[src/rtl/ex_muldiv.sv]
// ex_muldiv: iterative radix-2 multiply/divide unit for the EX stage.
// Runs MULT/MULTU/DIV/DIVU into HI/LO and handles MTHI/MTLO writes.
// Ports:
//   clk, rst_n          clock, asynchronous active-low reset
//   start, op           launch request (IDLE only); op = {is_div, is_signed}
//   operando_a          multiplicand / dividend; also the MTHI/MTLO source
//   operando_b          multiplier / divisor
//   mthi, mtlo          write operando_a into HI / LO (IDLE only)
//   flush               abort the in-flight operation
//   busy                unit is not idle (drives the pipeline stall)
//   done, div_cero      one-cycle result pulse; div_cero flags a zero divisor
//   hi, lo              HI/LO architectural registers
module ex_muldiv #(
  parameter int unsigned WIDTH = 32
) (
  input  logic             clk,
  input  logic             rst_n,
  input  logic             start,
  input  logic [1:0]       op,
  input  logic [WIDTH-1:0] operando_a,
  input  logic [WIDTH-1:0] operando_b,
  input  logic             mthi,
  input  logic             mtlo,
  input  logic             flush,
  output logic             busy,
  output logic             done,
  output logic             div_cero,
  output logic [WIDTH-1:0] hi,
  output logic [WIDTH-1:0] lo
);

  localparam int unsigned CntW = $clog2(WIDTH);

  typedef enum logic [1:0] {StIdle, StRun, StDone, StDzero} state_e;

  state_e             state_q;
  logic [CntW-1:0]    cnt_q;
  logic               is_div_q;
  logic               neg_lo_q;  // negate product / quotient
  logic               neg_hi_q;  // negate product / remainder
  logic [WIDTH-1:0]   opb_q;     // multiplicand or divisor magnitude
  logic [2*WIDTH-1:0] acc_q;     // mul: {partial, multiplier}; div: {remainder, quotient}
  logic [WIDTH-1:0]   hi_q, lo_q;
  logic               busy_q, done_q, dz_q;

  // Operand magnitudes for the signed ops.
  logic [WIDTH-1:0] a_mag, b_mag;
  assign a_mag = (op[0] && operando_a[WIDTH-1]) ? -operando_a : operando_a;
  assign b_mag = (op[0] && operando_b[WIDTH-1]) ? -operando_b : operando_b;

  logic [WIDTH:0]     mul_sum;
  logic [WIDTH:0]     rem_sh;
  logic [WIDTH:0]     div_diff;
  logic [2*WIDTH-1:0] step;
  logic [2*WIDTH-1:0] prod;
  logic [WIDTH-1:0]   res_hi, res_lo;

  always_comb begin
    // Shift-add: add multiplicand on a set LSB, then shift right with carry.
    mul_sum  = {1'b0, acc_q[2*WIDTH-1:WIDTH]} + (acc_q[0] ? {1'b0, opb_q} : '0);
    // Restoring divide: shift next dividend bit into the remainder and trial-subtract.
    rem_sh   = acc_q[2*WIDTH-1:WIDTH-1];
    div_diff = rem_sh - {1'b0, opb_q};
    if (is_div_q) begin
      step = div_diff[WIDTH] ? {rem_sh[WIDTH-1:0], acc_q[WIDTH-2:0], 1'b0}
                             : {div_diff[WIDTH-1:0], acc_q[WIDTH-2:0], 1'b1};
    end else begin
      step = {mul_sum, acc_q[WIDTH-1:1]};
    end
    prod = neg_lo_q ? -step : step;
    if (is_div_q) begin
      res_lo = neg_lo_q ? -step[WIDTH-1:0] : step[WIDTH-1:0];
      res_hi = neg_hi_q ? -step[2*WIDTH-1:WIDTH] : step[2*WIDTH-1:WIDTH];
    end else begin
      res_lo = prod[WIDTH-1:0];
      res_hi = prod[2*WIDTH-1:WIDTH];
    end
  end

  always_ff @(posedge clk or negedge rst_n) begin
    if (!rst_n) begin
      state_q  <= StIdle;
      cnt_q    <= '0;
      is_div_q <= 1'b0;
      neg_lo_q <= 1'b0;
      neg_hi_q <= 1'b0;
      opb_q    <= '0;
      acc_q    <= '0;
      hi_q     <= '0;
      lo_q     <= '0;
      busy_q   <= 1'b0;
      done_q   <= 1'b0;
      dz_q     <= 1'b0;
    end else begin
      done_q <= 1'b0;
      dz_q   <= 1'b0;
      unique case (state_q)
        StIdle: begin
          if (mthi) hi_q <= operando_a;
          if (mtlo) lo_q <= operando_a;
          if (start && !flush) begin
            busy_q <= 1'b1;
            if (op[1] && (operando_b == '0)) begin
              state_q <= StDzero;
              done_q  <= 1'b1;
              dz_q    <= 1'b1;
            end else begin
              state_q  <= StRun;
              cnt_q    <= CntW'(WIDTH - 1);
              is_div_q <= op[1];
              neg_lo_q <= op[0] & (operando_a[WIDTH-1] ^ operando_b[WIDTH-1]);
              // Remainder follows the dividend; product follows the sign product.
              neg_hi_q <= op[1] ? (op[0] & operando_a[WIDTH-1])
                                : (op[0] & (operando_a[WIDTH-1] ^ operando_b[WIDTH-1]));
              acc_q    <= {{WIDTH{1'b0}}, a_mag};
              opb_q    <= b_mag;
            end
          end
        end
        StRun: begin
          if (flush) begin
            state_q <= StIdle;
            busy_q  <= 1'b0;
          end else begin
            acc_q <= step;
            if (cnt_q == '0) begin
              hi_q    <= res_hi;
              lo_q    <= res_lo;
              state_q <= StDone;
              done_q  <= 1'b1;
            end else begin
              cnt_q <= cnt_q - CntW'(1);
            end
          end
        end
        StDone, StDzero: begin
          state_q <= StIdle;
          busy_q  <= 1'b0;
        end
        default: begin
          state_q <= StIdle;
          busy_q  <= 1'b0;
        end
      endcase
    end
  end

  assign busy     = busy_q;
  assign done     = done_q;
  assign div_cero = dz_q;
  assign hi       = hi_q;
  assign lo       = lo_q;

endmodule

[config.mk]
export PLATFORM = ihp-sg13g2
export DESIGN_NAME = ex_muldiv
export DESIGN_NICKNAME = d
export VERILOG_FILES = /design/src/rtl/ex_muldiv.sv
export SDC_FILE = /design/constraint.sdc
export NUM_CORES = 1
export LEC_CHECK = 0
export BUFFER_PORTS_ARGS = -buffer_cell sg13g2_buf_2
export CORE_MARGIN = 20
export CORE_UTILIZATION = 63
export CTS_CLUSTER_SIZE = 4
export DETAILED_ROUTE_END_ITERATION = 10
export GPL_ROUTABILITY_DRIVEN = 0
export PLACE_DENSITY = 0.8
export SYNTH_ARGS = -nofsm -noshare
export SYNTH_HDL_FRONTEND = slang
export SYNTH_SLANG_ARGS = --single-unit
[constraint.sdc]
create_clock -name clk -period 5.48 [get_ports clk]
set_clock_uncertainty 0.2 [all_clocks]
set_input_delay 1.096 -clock clk [delete_from_list [all_inputs] [get_ports clk]]
set_output_delay 1.096 -clock clk [all_outputs]
set_load 0.01 [all_outputs]
==> results of run 1 <==
-- stage by stage --
step | hold WS [ps] | worst slack (ps) | total power, mW
6_report | 85.6 | 708 | 7.29
5_1_grt | 101 | 444 | 7.68
3_3_place_gp | 73.7 | 460 | 5.77
4_1_cts | 84.5 | 763 | 7.22
2_1_floorplan | 61.2 | 1320 | 5.04
3_5_place_dp | 76.8 | 402 | 5.86
-- layout make-up --
class	count	area [sq um]
Clock inverter	13	70.8
Multi-Input combinational cell	1941	19500
Fill cell	2491	15700
Timing Repair Buffer	382	3020
Sequential cell	173	8480
Inverter	90	490
Clock buffer	49	1500
-- metal layers --
layer	vias up	global-route usage [%]	wire length [um]
Metal5	-	0.0449	135
Metal4	17	0.641	5640
Metal3	897	22.2	33600
Metal2	8491	34.1	35500
Metal1	8837	-	-
-- worst max path at each step --
stage / cells after the start / endpoint / slack (ps)
floorplan: 22 / acc_q[29]$_DFFE_PN0P_ / 1320
global placement: 20 / acc_q[1]$_DFFE_PN0P_ / 460
detailed placement: 20 / acc_q[2]$_DFFE_PN0P_ / 400
CTS: 20 / acc_q[1]$_DFFE_PN0P_ / 760
global route: 20 / acc_q[2]$_DFFE_PN0P_ / 440
finish: 20 / acc_q[1]$_DFFE_PN0P_ / 710
-- state kept, by name, summed over array words and instances (netlist names) --
signal,flops
opb_q,32
lo,32
hi,32
neg_lo_q,1
div_cero,1
acc_q,64
neg_hi_q,1
cnt_q,5
state_q,2
is_div_q,1
busy,1
done,1
-- layout by cell type (no fill, tap or decap), types with 2 or more instances in the layout --
master,n
sg13g2_a21oi_1,202
sg13g2_or3_1,18
sg13g2_nand2b_1,59
sg13g2_a221oi_1,44
sg13g2_and3_1,18
sg13g2_nand3_1,61
sg13g2_nor4_2,6
sg13g2_xor2_1,71
sg13g2_a21o_1,38
sg13g2_nor2_1,248
sg13g2_nand3b_1,20
sg13g2_nor4_1,26
sg13g2_o21ai_1,290
sg13g2_buf_8,33
sg13g2_mux2_1,81
sg13g2_or4_1,14
sg13g2_nor3_1,64
sg13g2_nor2b_1,59
sg13g2_buf_2,139
sg13g2_inv_1,103
sg13g2_and4_1,9
sg13g2_dfrbpq_1,173
sg13g2_or2_1,42
sg13g2_xnor2_1,137
sg13g2_and2_1,54
sg13g2_nand2b_2,2
sg13g2_nand2_1,291
sg13g2_nor3_2,4
sg13g2_nand4_1,27
sg13g2_nor2b_2,2
sg13g2_buf_16,16
sg13g2_a22oi_1,52
sg13g2_buf_1,243
-- cells by family after synthesis --
family | synth area share (%)
and+or+nand+nor | 28.3
AOI/OAI and AO/OA | 19.7
buffers and inverters | 10.6
xor gates and xnor gates | 9.64
DFF | 27.1
muxes | 4.69
-- critical path, cell delays in order --
cell	delay (ps)
sg13g2_buf_2	80
sg13g2_or4_1	270
sg13g2_nor4_2	240
sg13g2_nand4_1	260
sg13g2_nor4_2	180
sg13g2_nand4_1	290
sg13g2_nor4_2	260
sg13g2_nand4_1	230
sg13g2_or4_1	250
sg13g2_or4_1	240
sg13g2_nor3_2	130
sg13g2_nor2b_2	160
sg13g2_and3_2	160
sg13g2_nor2b_1	40
sg13g2_o21ai_1	70
sg13g2_buf_1	260
sg13g2_buf_1	230
sg13g2_buf_1	200
sg13g2_nand2_1	100
sg13g2_o21ai_1	60
-- synth_stat cells (all sizes together) (68+ instances only) --
master	count	share of area (%)
nor2	248	5.7
a21oi	203	5.9
nand2	291	6.7
o21ai	290	8.4
xnor2	137	6.3
nor3	68	2.1
inv	90	1.6
mux2	81	4.7
buf	307	9.0
dfrbpq	173	27
xor2	71	3.3
-- where the power goes --
part           switching, mW  total, mW  internal (mW)
clock                  0.465       1.34          0.874
sequential             0.258       2.52           2.26
combinational           2.12       3.43           1.32
==> insert_results.sql, run 1 <==
INSERT INTO impl_metrics (metric_group, metric, value, unit) VALUES
('hold_path', 'worst_hold_path_type', 'reg2reg', ''),
('placement', 'port-buffer-count', '138', ''),
('global_route', 'first_global_vias', '16961', ''),
('clock_tree', 'tritoncts_buffer_count', '49', ''),
('critical_path', 'worstReg2RegEnd', 'hi[29]$_DFFE_PN0P_', ''),
('cells_and_area', 'drive_gt1_share', '7.70', '%'),
('logic_synthesis', 'synth_sequential_area_ratio', '27.1', '%'),
('global_route', 'overflow', '0', ''),
('floorplan', 'core_area', '48800', 'sq um'),
('logic_synthesis', 'yosysWarnings', '1', ''),
('clock_tree', 'clock_pin_slew_reported_for_the_worst_setup_and_hold_paths_after_clock_tree_synthesis', '30', 'ps'),
('floorplan', 'std_cell_rows', '58', ''),
('critical_path', 'worstSetupStartpoint', 'operando_b[1]', ''),
('hold_path', 'worst_hold_startpoint', 'neg_hi_q$_DFFE_PN0P_', ''),
('sta', 'setup_violations', '0', ''),
('hold_path', 'min_path_cells', '2', ''),
('run_status', 'violations', 'fanout limit', ''),
('clock_tree', 'clockRootBuffer', 'sg13g2_buf_8', ''),
('routing', 'wl', '74900', 'um'),
('clock_tree', 'cts-resized-gates', '0', ''),
('critical_path', 'crit_fanout', '8', ''),
('sta', 'fmaxAchievable', '210', 'MHz'),
('critical_path', 'worst_flop_to_flop_path_startpoint', 'acc_q[41]$_DFFE_PN0P_', ''),
('floorplan', 'tapcell.inserted', '0', ''),
('cells_and_area', 'final-instance-count-excl-fill', '2648', ''),
('floorplan', 'die_height', '263', 'um'),
('global_route', 'grt_usage', '13.9', '%'),
('sta', 'setup_tns', '0', 'ps'),
('clock_tree', 'clock-sinks', '173', ''),
('clock_tree', 'cts.repair_timing.setup_buffer_count', '0', ''),
('floorplan', 'initial_utilization', '64.1', '%'),
('sta', 'period_needed', '4770', 'ps'),
('sta', 'number_of_max_slew_violations_in_the_final_report', '0', ''),
('logic_synthesis', 'mappedNetlistArea', '31300', 'sq um'),
('logic_synthesis', 'synthDistinctLibCells', '36', ''),
('sta', 'grt_setup_unrepaired', 'false', ''),
('routing', 'post-route-drc-count', '0', ''),
('cells_and_area', 'stdcell_area', '33100', 'sq um'),
('logic_synthesis', 'post_synth_inst_count', '2511', ''),
('clock_tree', 'clockBufferDepth', '3', ''),
('floorplan', 'die_area', '69100', 'sq um'),
('global_route', 'grt_first_pass_wirelength', '115000', 'um'),
('logic_synthesis', 'synth-main-ff-cell', 'sg13g2_dfrbpq_1', ''),
('cells_and_area', 'finish.net_count', '2709', ''),
('clock_tree', 'worst_skew_pair.late_latency', '380', 'ps'),
('critical_path', 'cp.arrival', '4810', 'ps'),
('clock_tree', 'clock_tree_from_tritoncts', 'built', ''),
('run_status', 'run_status', 'finished, violations left', ''),
('routing', 'vias_after_detailed_routing', '18242', ''),
('placement', 'hpwl', '59900', 'um'),
('critical_path', 'crit_required', '5520', 'ps'),
('logic_synthesis', 'mappedNetlistNets', '2583', ''),
('sta', 'tightest_slew', '666', 'ps'),
('power', 'power_density', '220', 'nW/um^2'),
('cells_and_area', 'area.growth.synth_to_final', '5.66', '%'),
('hold_path', 'worst_hold_path.endpoint', 'neg_hi_q$_DFFE_PN0P_', ''),
('routing', 'drt_pass1_iterations', '5', ''),
('routing', 'wl_per_cell', '28.3', 'um'),
('critical_path', 'crit_path_start_kind', 'primary input', ''),
('clock_tree', 'cts_hold_repair.buffers', '0', ''),
('routing', 'drt_first_iter_violations', '1340', ''),
('cells_and_area', 'layout.core_utilization', '67.8', '%'),
('critical_path', 'timing.critical_path.to_type', 'flop', ''),
('global_route', 'grt_start_max_net_pins', '17', ''),
('floorplan', 'die_w', '263', 'um'),
('critical_path', 'worst-r2r-setup-slack', '960', 'ps'),
('placement', 'place_inst', '2586', ''),
('cells_and_area', 'antenna-diode-count', '0', ''),
('floorplan', 'boundaryPins', '139', ''),
('routing', 'detail-route-antenna-nets', '0', ''),
('global_route', 'initial_antenna_violation_count', '0', ''),
('logic_synthesis', 'postSynthRegisterBits', '173', ''),
('sta', 'finalHoldViolations', '0', ''),
('sta', 'fanout_violations', '1', ''),
('critical_path', 'worstSetupPathType', 'in2reg', ''),
('logic_synthesis', 'postSynthAreaPerCell', '12.5', 'sq um'),
('clock_tree', 'clock_tree.htree_level_count', '5', ''),
('job', 'max_cap_violations', '0', ''),
('routing', 'drt-vias-per-instance', '6.89', ''),
('placement', 'post_dp_cell_area', '31500', 'sq um'),
('sta', 'min_period_over_period', '87.1', '%'),
('power', 'leakage', '1160', 'nW'),
('sta', 'worst_slew_margin_rel', '73.4', '%'),
('power', 'peakVddDrop', '9.74', 'mV'),
('critical_path', 'worstRegToRegCells', '18', '');
Note: power is estimated with default switching activity, not from simulation.
==> inputs of run 2 (changes only) <==
--- a/config.mk
+++ b/config.mk
@@ -11,7 +11,7 @@
 export CTS_CLUSTER_SIZE = 4
 export DETAILED_ROUTE_END_ITERATION = 10
 export GPL_ROUTABILITY_DRIVEN = 0
-export PLACE_DENSITY = 0.8
+export PLACE_DENSITY = 0.84
 export SYNTH_ARGS = -nofsm -noshare
 export SYNTH_HDL_FRONTEND = slang
 export SYNTH_SLANG_ARGS = --single-unit
==> run 2 against run 1 <==
The flow still finishes with violations (fanout limit). Power rose by 0.11%. Final area hardly changed. Clock power is essentially flat. Non-clock buffer count fell by 2. Sequential power hardly changed. Setup slack better by 110 ps. Clock-buffer cell count did not move. Sequential cell count did not move. Register-to-register slack worse by 30 ps. Fmax rose by 2.4%.
==> insert_results.sql, run 2 (synthesis results as in run 1) <==
INSERT INTO impl_metrics (metric_group, metric, value, unit) VALUES
('global_route', 'grt_start_max_net_pins', '17', ''),
('routing', 'wl_per_cell', '28.6', 'um'),
('routing', 'drt_pass1_iterations', '5', ''),
('cells_and_area', 'drive_gt1_share', '7.82', '%'),
('clock_tree', 'clock-sinks', '173', ''),
('sta', 'period_needed', '4660', 'ps'),
('cells_and_area', 'antenna-diode-count', '0', ''),
('clock_tree', 'cts_hold_repair.buffers', '0', ''),
('routing', 'drt-vias-per-instance', '7.00', ''),
('critical_path', 'crit_fanout', '8', ''),
('critical_path', 'cp.arrival', '4710', 'ps'),
('clock_tree', 'cts.repair_timing.setup_buffer_count', '0', ''),
('critical_path', 'crit_required', '5530', 'ps'),
('power', 'leakage', '1170', 'nW'),
('cells_and_area', 'most_common_cell_after_layout_fill_and_taps_aside', 'sg13g2_nand2_1', ''),
('run_status', 'violations', 'fanout limit', ''),
('placement', 'hpwl', '60200', 'um'),
('floorplan', 'initial_utilization', '64.1', '%'),
('clock_tree', 'clock_tree.htree_level_count', '5', ''),
('power', 'power_density', '221', 'nW/um^2'),
('run_status', 'run_status', 'finished, violations left', ''),
('floorplan', 'tapcell.inserted', '0', ''),
('floorplan', 'core_area', '48800', 'sq um'),
('clock_tree', 'clock_pin_slew_reported_for_the_worst_setup_and_hold_paths_after_clock_tree_synthesis', '30', 'ps'),
('global_route', 'grt_first_pass_wirelength', '116000', 'um'),
('critical_path', 'timing.critical_path.to_type', 'flop', ''),
('sta', 'grt_setup_unrepaired', 'false', ''),
('global_route', 'initial_antenna_violation_count', '0', ''),
('sta', 'fanout_violations', '1', ''),
('floorplan', 'die_w', '263', 'um'),
('sta', 'min_period_over_period', '85.0', '%'),
('clock_tree', 'clockBufferDepth', '3', ''),
('sta', 'hold-worst-slack', '82.6', 'ps'),
('sta', 'worst_slew_margin_rel', '78.1', '%'),
('routing', 'vias_after_detailed_routing', '18522', ''),
('sta', 'setup_violations', '0', ''),
('floorplan', 'die_height', '263', 'um'),
('floorplan', 'boundaryPins', '139', ''),
('critical_path', 'crit_path_start_kind', 'primary input', ''),
('routing', 'detail-route-antenna-nets', '0', ''),
('routing', 'post-route-drc-count', '0', ''),
('cells_and_area', 'finish.net_count', '2707', ''),
('clock_tree', 'worst_skew_pair.late_latency', '370', 'ps'),
('cells_and_area', 'largest_reg_flops', '64', ''),
('cells_and_area', 'top_register', 'acc_q', ''),
('floorplan', 'die_area', '69100', 'sq um'),
('placement', 'post_dp_cell_area', '31500', 'sq um'),
('cells_and_area', 'final-instance-count-excl-fill', '2646', ''),
('routing', 'wl', '75700', 'um'),
('placement', 'port-buffer-count', '138', ''),
('power', 'peakVddDrop', '3.84', 'mV'),
('global_route', 'first_global_vias', '17182', ''),
('floorplan', 'std_cell_rows', '58', ''),
('clock_tree', 'tritoncts_buffer_count', '49', ''),
('placement', 'place_inst', '2584', ''),
('sta', 'number_of_max_slew_violations_in_the_final_report', '0', ''),
('job', 'max_cap_violations', '0', ''),
('sta', 'finalHoldViolations', '0', ''),
('critical_path', 'worstSetupPathType', 'in2reg', ''),
('cells_and_area', 'area.growth.synth_to_final', '5.65', '%'),
('cells_and_area', 'most-common-layout-cells', 'sg13g2_nand2_1 (291), sg13g2_o21ai_1 (290), sg13g2_nor2_1 (248)', ''),
('clock_tree', 'cts-resized-gates', '0', ''),
('routing', 'drt_first_iter_violations', '1495', ''),
('sta', 'setup_tns', '0', 'ps'),
('global_route', 'overflow', '0', ''),
('hold_path', 'worst_hold_path_type', 'reg2reg', ''),
('global_route', 'grt_usage', '14.0', '%'),
('sta', 'fmaxAchievable', '215', 'MHz'),
('clock_tree', 'clock_tree_from_tritoncts', 'built', ''),
('cells_and_area', 'stdcell_area', '33100', 'sq um'),
('critical_path', 'worst-r2r-setup-slack', '930', 'ps'),
('sta', 'tightest_slew', '548', 'ps'),
('clock_tree', 'clockRootBuffer', 'sg13g2_buf_8', '');
==> run 2: stage by stage <==
| stage | power, mW | worst slack [ps] | utilization, % |
|---|---|---|---|
| 4_1_cts | 7.21 | 848 | 67.8 |
| 5_1_grt | 7.67 | 486 | 67.8 |
| 6_report | 7.30 | 822 | 67.8 |
| 3_5_place_dp | 5.85 | 483 | 64.5 |
| 3_3_place_gp | 5.75 | 551 | 64.5 |
| 2_1_floorplan | 5.04 | 1320 | - |
==> run 2: metal layers <==
layer / wire [um] / global-route usage (%) / up-vias
Metal1: - / - / 8843
Metal2: 35500 / 34.5 / 8561
Metal3: 33000 / 21.7 / 1092
Metal4: 6830 / 1.23 / 26
Metal5: 305 / 0.110 / -
==> run 2: layout make-up <==
| class | instances | area [sq um] |
|---|---|---|
| flip-flops and latches | 173 | 8480 |
| clock buffers | 49 | 1500 |
| repair buffers | 380 | 3020 |
| fillers | 2465 | 15700 |
| multi-input cells | 1941 | 19500 |
| inverters | 90 | 490 |
| clock inverters | 13 | 70.8 |
==> run 2: final timing paths <==
kind,from,endpoint,cells after the start
setup / recovery,operando_b[1],acc_q[34]$_DFFE_PN0P_,20
hold / removal,acc_q[33]$_DFFE_PN0P_,acc_q[33]$_DFFE_PN0P_,2
setup reg to reg,acc_q[0]$_DFFE_PN0P_,hi[30]$_DFFE_PN0P_,20
hold reg to reg,acc_q[33]$_DFFE_PN0P_,acc_q[33]$_DFFE_PN0P_,2
max in group asynchronous,rst_n,acc_q[41]$_DFFE_PN0P_,5
min in group asynchronous,rst_n,lo[25]$_DFFE_PN0P_,1
==> run 2: power by group <==
part	switching [mW]	total (mW)	internal [mW]
sequential	0.262	2.52	2.26
combinational	2.12	3.44	1.32
clock	0.461	1.34	0.874
==> run 2: worst max-delay path, stage by stage <==
cell and delay, ps:
sg13g2_buf_2 80, sg13g2_or4_1 270, sg13g2_nor4_2 220, sg13g2_nand4_1 230, sg13g2_nor4_2 220, sg13g2_nand4_1 290
sg13g2_nor4_2 210, sg13g2_nand4_1 210, sg13g2_or4_1 250, sg13g2_or4_1 230, sg13g2_nor3_2 130, sg13g2_nor2b_2 160
sg13g2_and3_2 170, sg13g2_nor2b_1 40, sg13g2_o21ai_1 130, sg13g2_buf_1 190, sg13g2_buf_1 200, sg13g2_buf_1 180
sg13g2_nor3_1 60, sg13g2_a21o_1 120
==> inputs of run 3 (changes only) <==
--- a/config.mk
+++ b/config.mk
@@ -6,6 +6,7 @@
 export NUM_CORES = 1
 export LEC_CHECK = 0
 export BUFFER_PORTS_ARGS = -buffer_cell sg13g2_buf_2
+export CORE_ASPECT_RATIO = 0.7
 export CORE_MARGIN = 20
 export CORE_UTILIZATION = 63
 export CTS_CLUSTER_SIZE = 4
==> run 3 against run 2 <==
The run still ends with fanout limit unresolved. Core utilization is 0.74 points higher. Clock-buffer cell count unchanged. Setup slack worse by 100 ps. Non-clock buffer count is 6 lower. Cell count is 0.23% lower. Clock power is essentially flat.
==> insert_results.sql, run 3 (synthesis results as in run 1) <==
INSERT INTO impl_metrics (metric_group, metric, value, unit) VALUES
('power', 'total_power', '7.37', 'mW'),
('clock_tree', 'clock-sinks', '173', ''),
('sta', 'fanout_violations', '1', ''),
('routing', 'drt-vias-per-instance', '6.98', ''),
('power', 'power_density', '223', 'nW/um^2'),
('critical_path', 'crit_required', '5540', 'ps'),
('routing', 'wl_per_cell', '30.1', 'um'),
('power', 'power.switching_fraction', '39.7', '%'),
('global_route', 'initial_antenna_violation_count', '0', ''),
('global_route', 'first_global_vias', '17443', ''),
('global_route', 'grt_first_pass_wirelength', '121000', 'um'),
('cells_and_area', 'most-common-layout-cells', 'sg13g2_nand2_1 (291), sg13g2_o21ai_1 (290), sg13g2_nor2_1 (248)', ''),
('run_status', 'violations', 'fanout limit', ''),
('cells_and_area', 'fill_cells', '2418', ''),
('critical_path', 'crit_path_start_kind', 'primary input', ''),
('global_route', 'grt_usage', '14.5', '%'),
('floorplan', 'boundaryPins', '139', ''),
('power', 'p_clk_share', '18.1', '%'),
('sta', 'setup_violations', '0', ''),
('clock_tree', 'clock_pin_slew_reported_for_the_worst_setup_and_hold_paths_after_clock_tree_synthesis', '30', 'ps'),
('global_route', 'grt_start_max_net_pins', '17', ''),
('run_status', 'run_status', 'finished, violations left', ''),
('clock_tree', 'clock_tree_from_tritoncts', 'built', ''),
('clock_tree', 'clock_tree.htree_level_count', '5', ''),
('clock_tree', 'tritoncts_buffer_count', '49', ''),
('clock_tree', 'clockBufferDepth', '3', ''),
('power', 'power_switching', '2.92', 'mW'),
('cells_and_area', 'finish.net_count', '2701', ''),
('sta', 'fmaxAchievable', '210', 'MHz'),
('hold_path', 'worst_hold_path_type', 'reg2reg', ''),
('sta', 'min_period_over_period', '86.9', '%'),
('critical_path', 'timing.critical_path.to_type', 'flop', ''),
('clock_tree', 'worst_skew_pair.late_latency', '380', 'ps'),
('critical_path', 'timing.critical_path.slowest_cell_delay', '280', 'ps'),
('cells_and_area', 'antenna-diode-count', '0', ''),
('clock_tree', 'cts.repair_timing.setup_buffer_count', '0', ''),
('job', 'max_cap_violations', '0', ''),
('floorplan', 'die_w', '306', 'um'),
('routing', 'drt_first_iter_violations', '1278', ''),
('critical_path', 'crit_path_cell_trace', 'buf_2 > or4_1 > nor4_2 > nand4_1 > nor4_2 > nand4_1 > nor4_2 > nand4_1 > or4_1 > or4_1 > nor3_2 > nor2b_2 > and3_2 > nor2b_1 > o21ai_1 > buf_1 > buf_1 > mux2_1', ''),
('cells_and_area', 'most_common_cell_after_layout_fill_and_taps_aside', 'sg13g2_nand2_1', ''),
('routing', 'vias_after_detailed_routing', '18438', ''),
('placement', 'port-buffer-count', '138', ''),
('power', 'power.sequential.fraction', '34.4', '%'),
('routing', 'post-route-drc-count', '0', ''),
('cells_and_area', 'top_register', 'acc_q', ''),
('sta', 'period_needed', '4760', 'ps'),
('global_route', 'overflow', '0', ''),
('floorplan', 'std_cell_rows', '48', ''),
('routing', 'wl', '79400', 'um'),
('sta', 'worst_slew_margin_rel', '78.1', '%'),
('floorplan', 'die_area', '69400', 'sq um'),
('floorplan', 'core_area', '48200', 'sq um'),
('sta', 'tightest_slew', '548', 'ps'),
('critical_path', 'cp.arrival', '4820', 'ps'),
('sta', 'grt_setup_unrepaired', 'false', ''),
('sta', 'number_of_max_slew_violations_in_the_final_report', '0', ''),
('critical_path', 'critical_path.slowest_cell', 'sg13g2_nand4_1', ''),
('clock_tree', 'clockRootBuffer', 'sg13g2_buf_8', ''),
('sta', 'post-route-worst-setup-slack', '720', 'ps'),
('clock_tree', 'cts-resized-gates', '0', ''),
('placement', 'hpwl', '64200', 'um'),
('clock_tree', 'cts_hold_repair.buffers', '0', ''),
('placement', 'dpl_worst_slack', '305', 'ps'),
('routing', 'detail-route-antenna-nets', '0', ''),
('cells_and_area', 'area.growth.synth_to_final', '5.53', '%'),
('critical_path', 'crit_fanout', '7', ''),
('power', 'leakage', '1140', 'nW'),
('sta', 'finalHoldViolations', '0', ''),
('floorplan', 'tapcell.inserted', '0', ''),
('floorplan', 'die_height', '227', 'um'),
('floorplan', 'initial_utilization', '64.9', '%'),
('sta', 'setup_tns', '0', 'ps'),
('cells_and_area', 'drive_gt1_share', '7.80', '%'),
('power', 'peakVddDrop', '5.69', 'mV'),
('critical_path', 'worstSetupPathType', 'in2reg', ''),
('routing', 'drt_pass1_iterations', '5', ''),
('power', 'power_frac_comb', '47.5', '%'),
('power', 'internal-power', '4.45', 'mW'),
('cells_and_area', 'largest_reg_flops', '64', '');
## run 3: through the flow
stage | instance area (sq um) | util [%] | hold WS [ps] | cells
floorplan | 31300 | - | 61.2 | 2511
global placement | 31500 | 65.2 | 72.6 | 2578
detailed placement | 31500 | 65.2 | 74.9 | 2578
CTS | 33100 | 68.5 | 84.0 | 2640
global route | 33100 | 68.5 | 100 | 2640
finish | 33100 | 68.5 | 88.0 | 2640
## run 3: path summary, 6_finish.rpt
check,start,end,slack [ps],cells after the start
worst max-delay path,operando_b[1],acc_q[30]$_DFFE_PN0P_,720,18
worst min-delay path,hi[27]$_DFFE_PN0P_,hi[27]$_DFFE_PN0P_,90,2
worst max register to register,opb_q[2]$_DFFE_PN0P_,hi[20]$_DFFE_PN0P_,990,20
worst min register to register,hi[27]$_DFFE_PN0P_,hi[27]$_DFFE_PN0P_,90,2
max in group asynchronous,rst_n,acc_q[52]$_DFFE_PN0P_,3040,6
min in group asynchronous,rst_n,hi[6]$_DFFE_PN0P_,750,1
## run 3: cell type report
class / instances / area (sq um) / share of cell area (%)
inverter: 90 / 490 / 1.48
multi-input combinational: 1941 / 19500 / 59.1
timing repair buffer: 374 / 2980 / 9.03
clock buffer: 49 / 1500 / 4.55
clock inverter: 13 / 70.8 / 0.214
sequential: 173 / 8480 / 25.6
## run 3: power by group through the flow
stage          clock, mW  combinational [mW]  sequential, mW
5_1_grt             1.39                3.78            2.57
3_3_place_gp           0                3.26            2.53
2_1_floorplan          0                2.64            2.40
4_1_cts             1.32                3.40            2.53
3_5_place_dp           0                3.36            2.54
6_report            1.33                3.50            2.54
## run 3: critical path, delay by kind of cell
family,cells,cell delay (ps)
buf+inv,3,520
mux,1,190
simple gates,13,2780
compound gates,1,230
## run 3: routing by layer
layer	share of wire, %	global-route usage, %	wire length [um]	vias up
Metal5	0.29	0	228	-
Metal4	6.6	0.508	5220	33
Metal3	49	25.5	38700	1028
Metal2	44	33.0	35300	8555
Metal1	-	-	-	8822
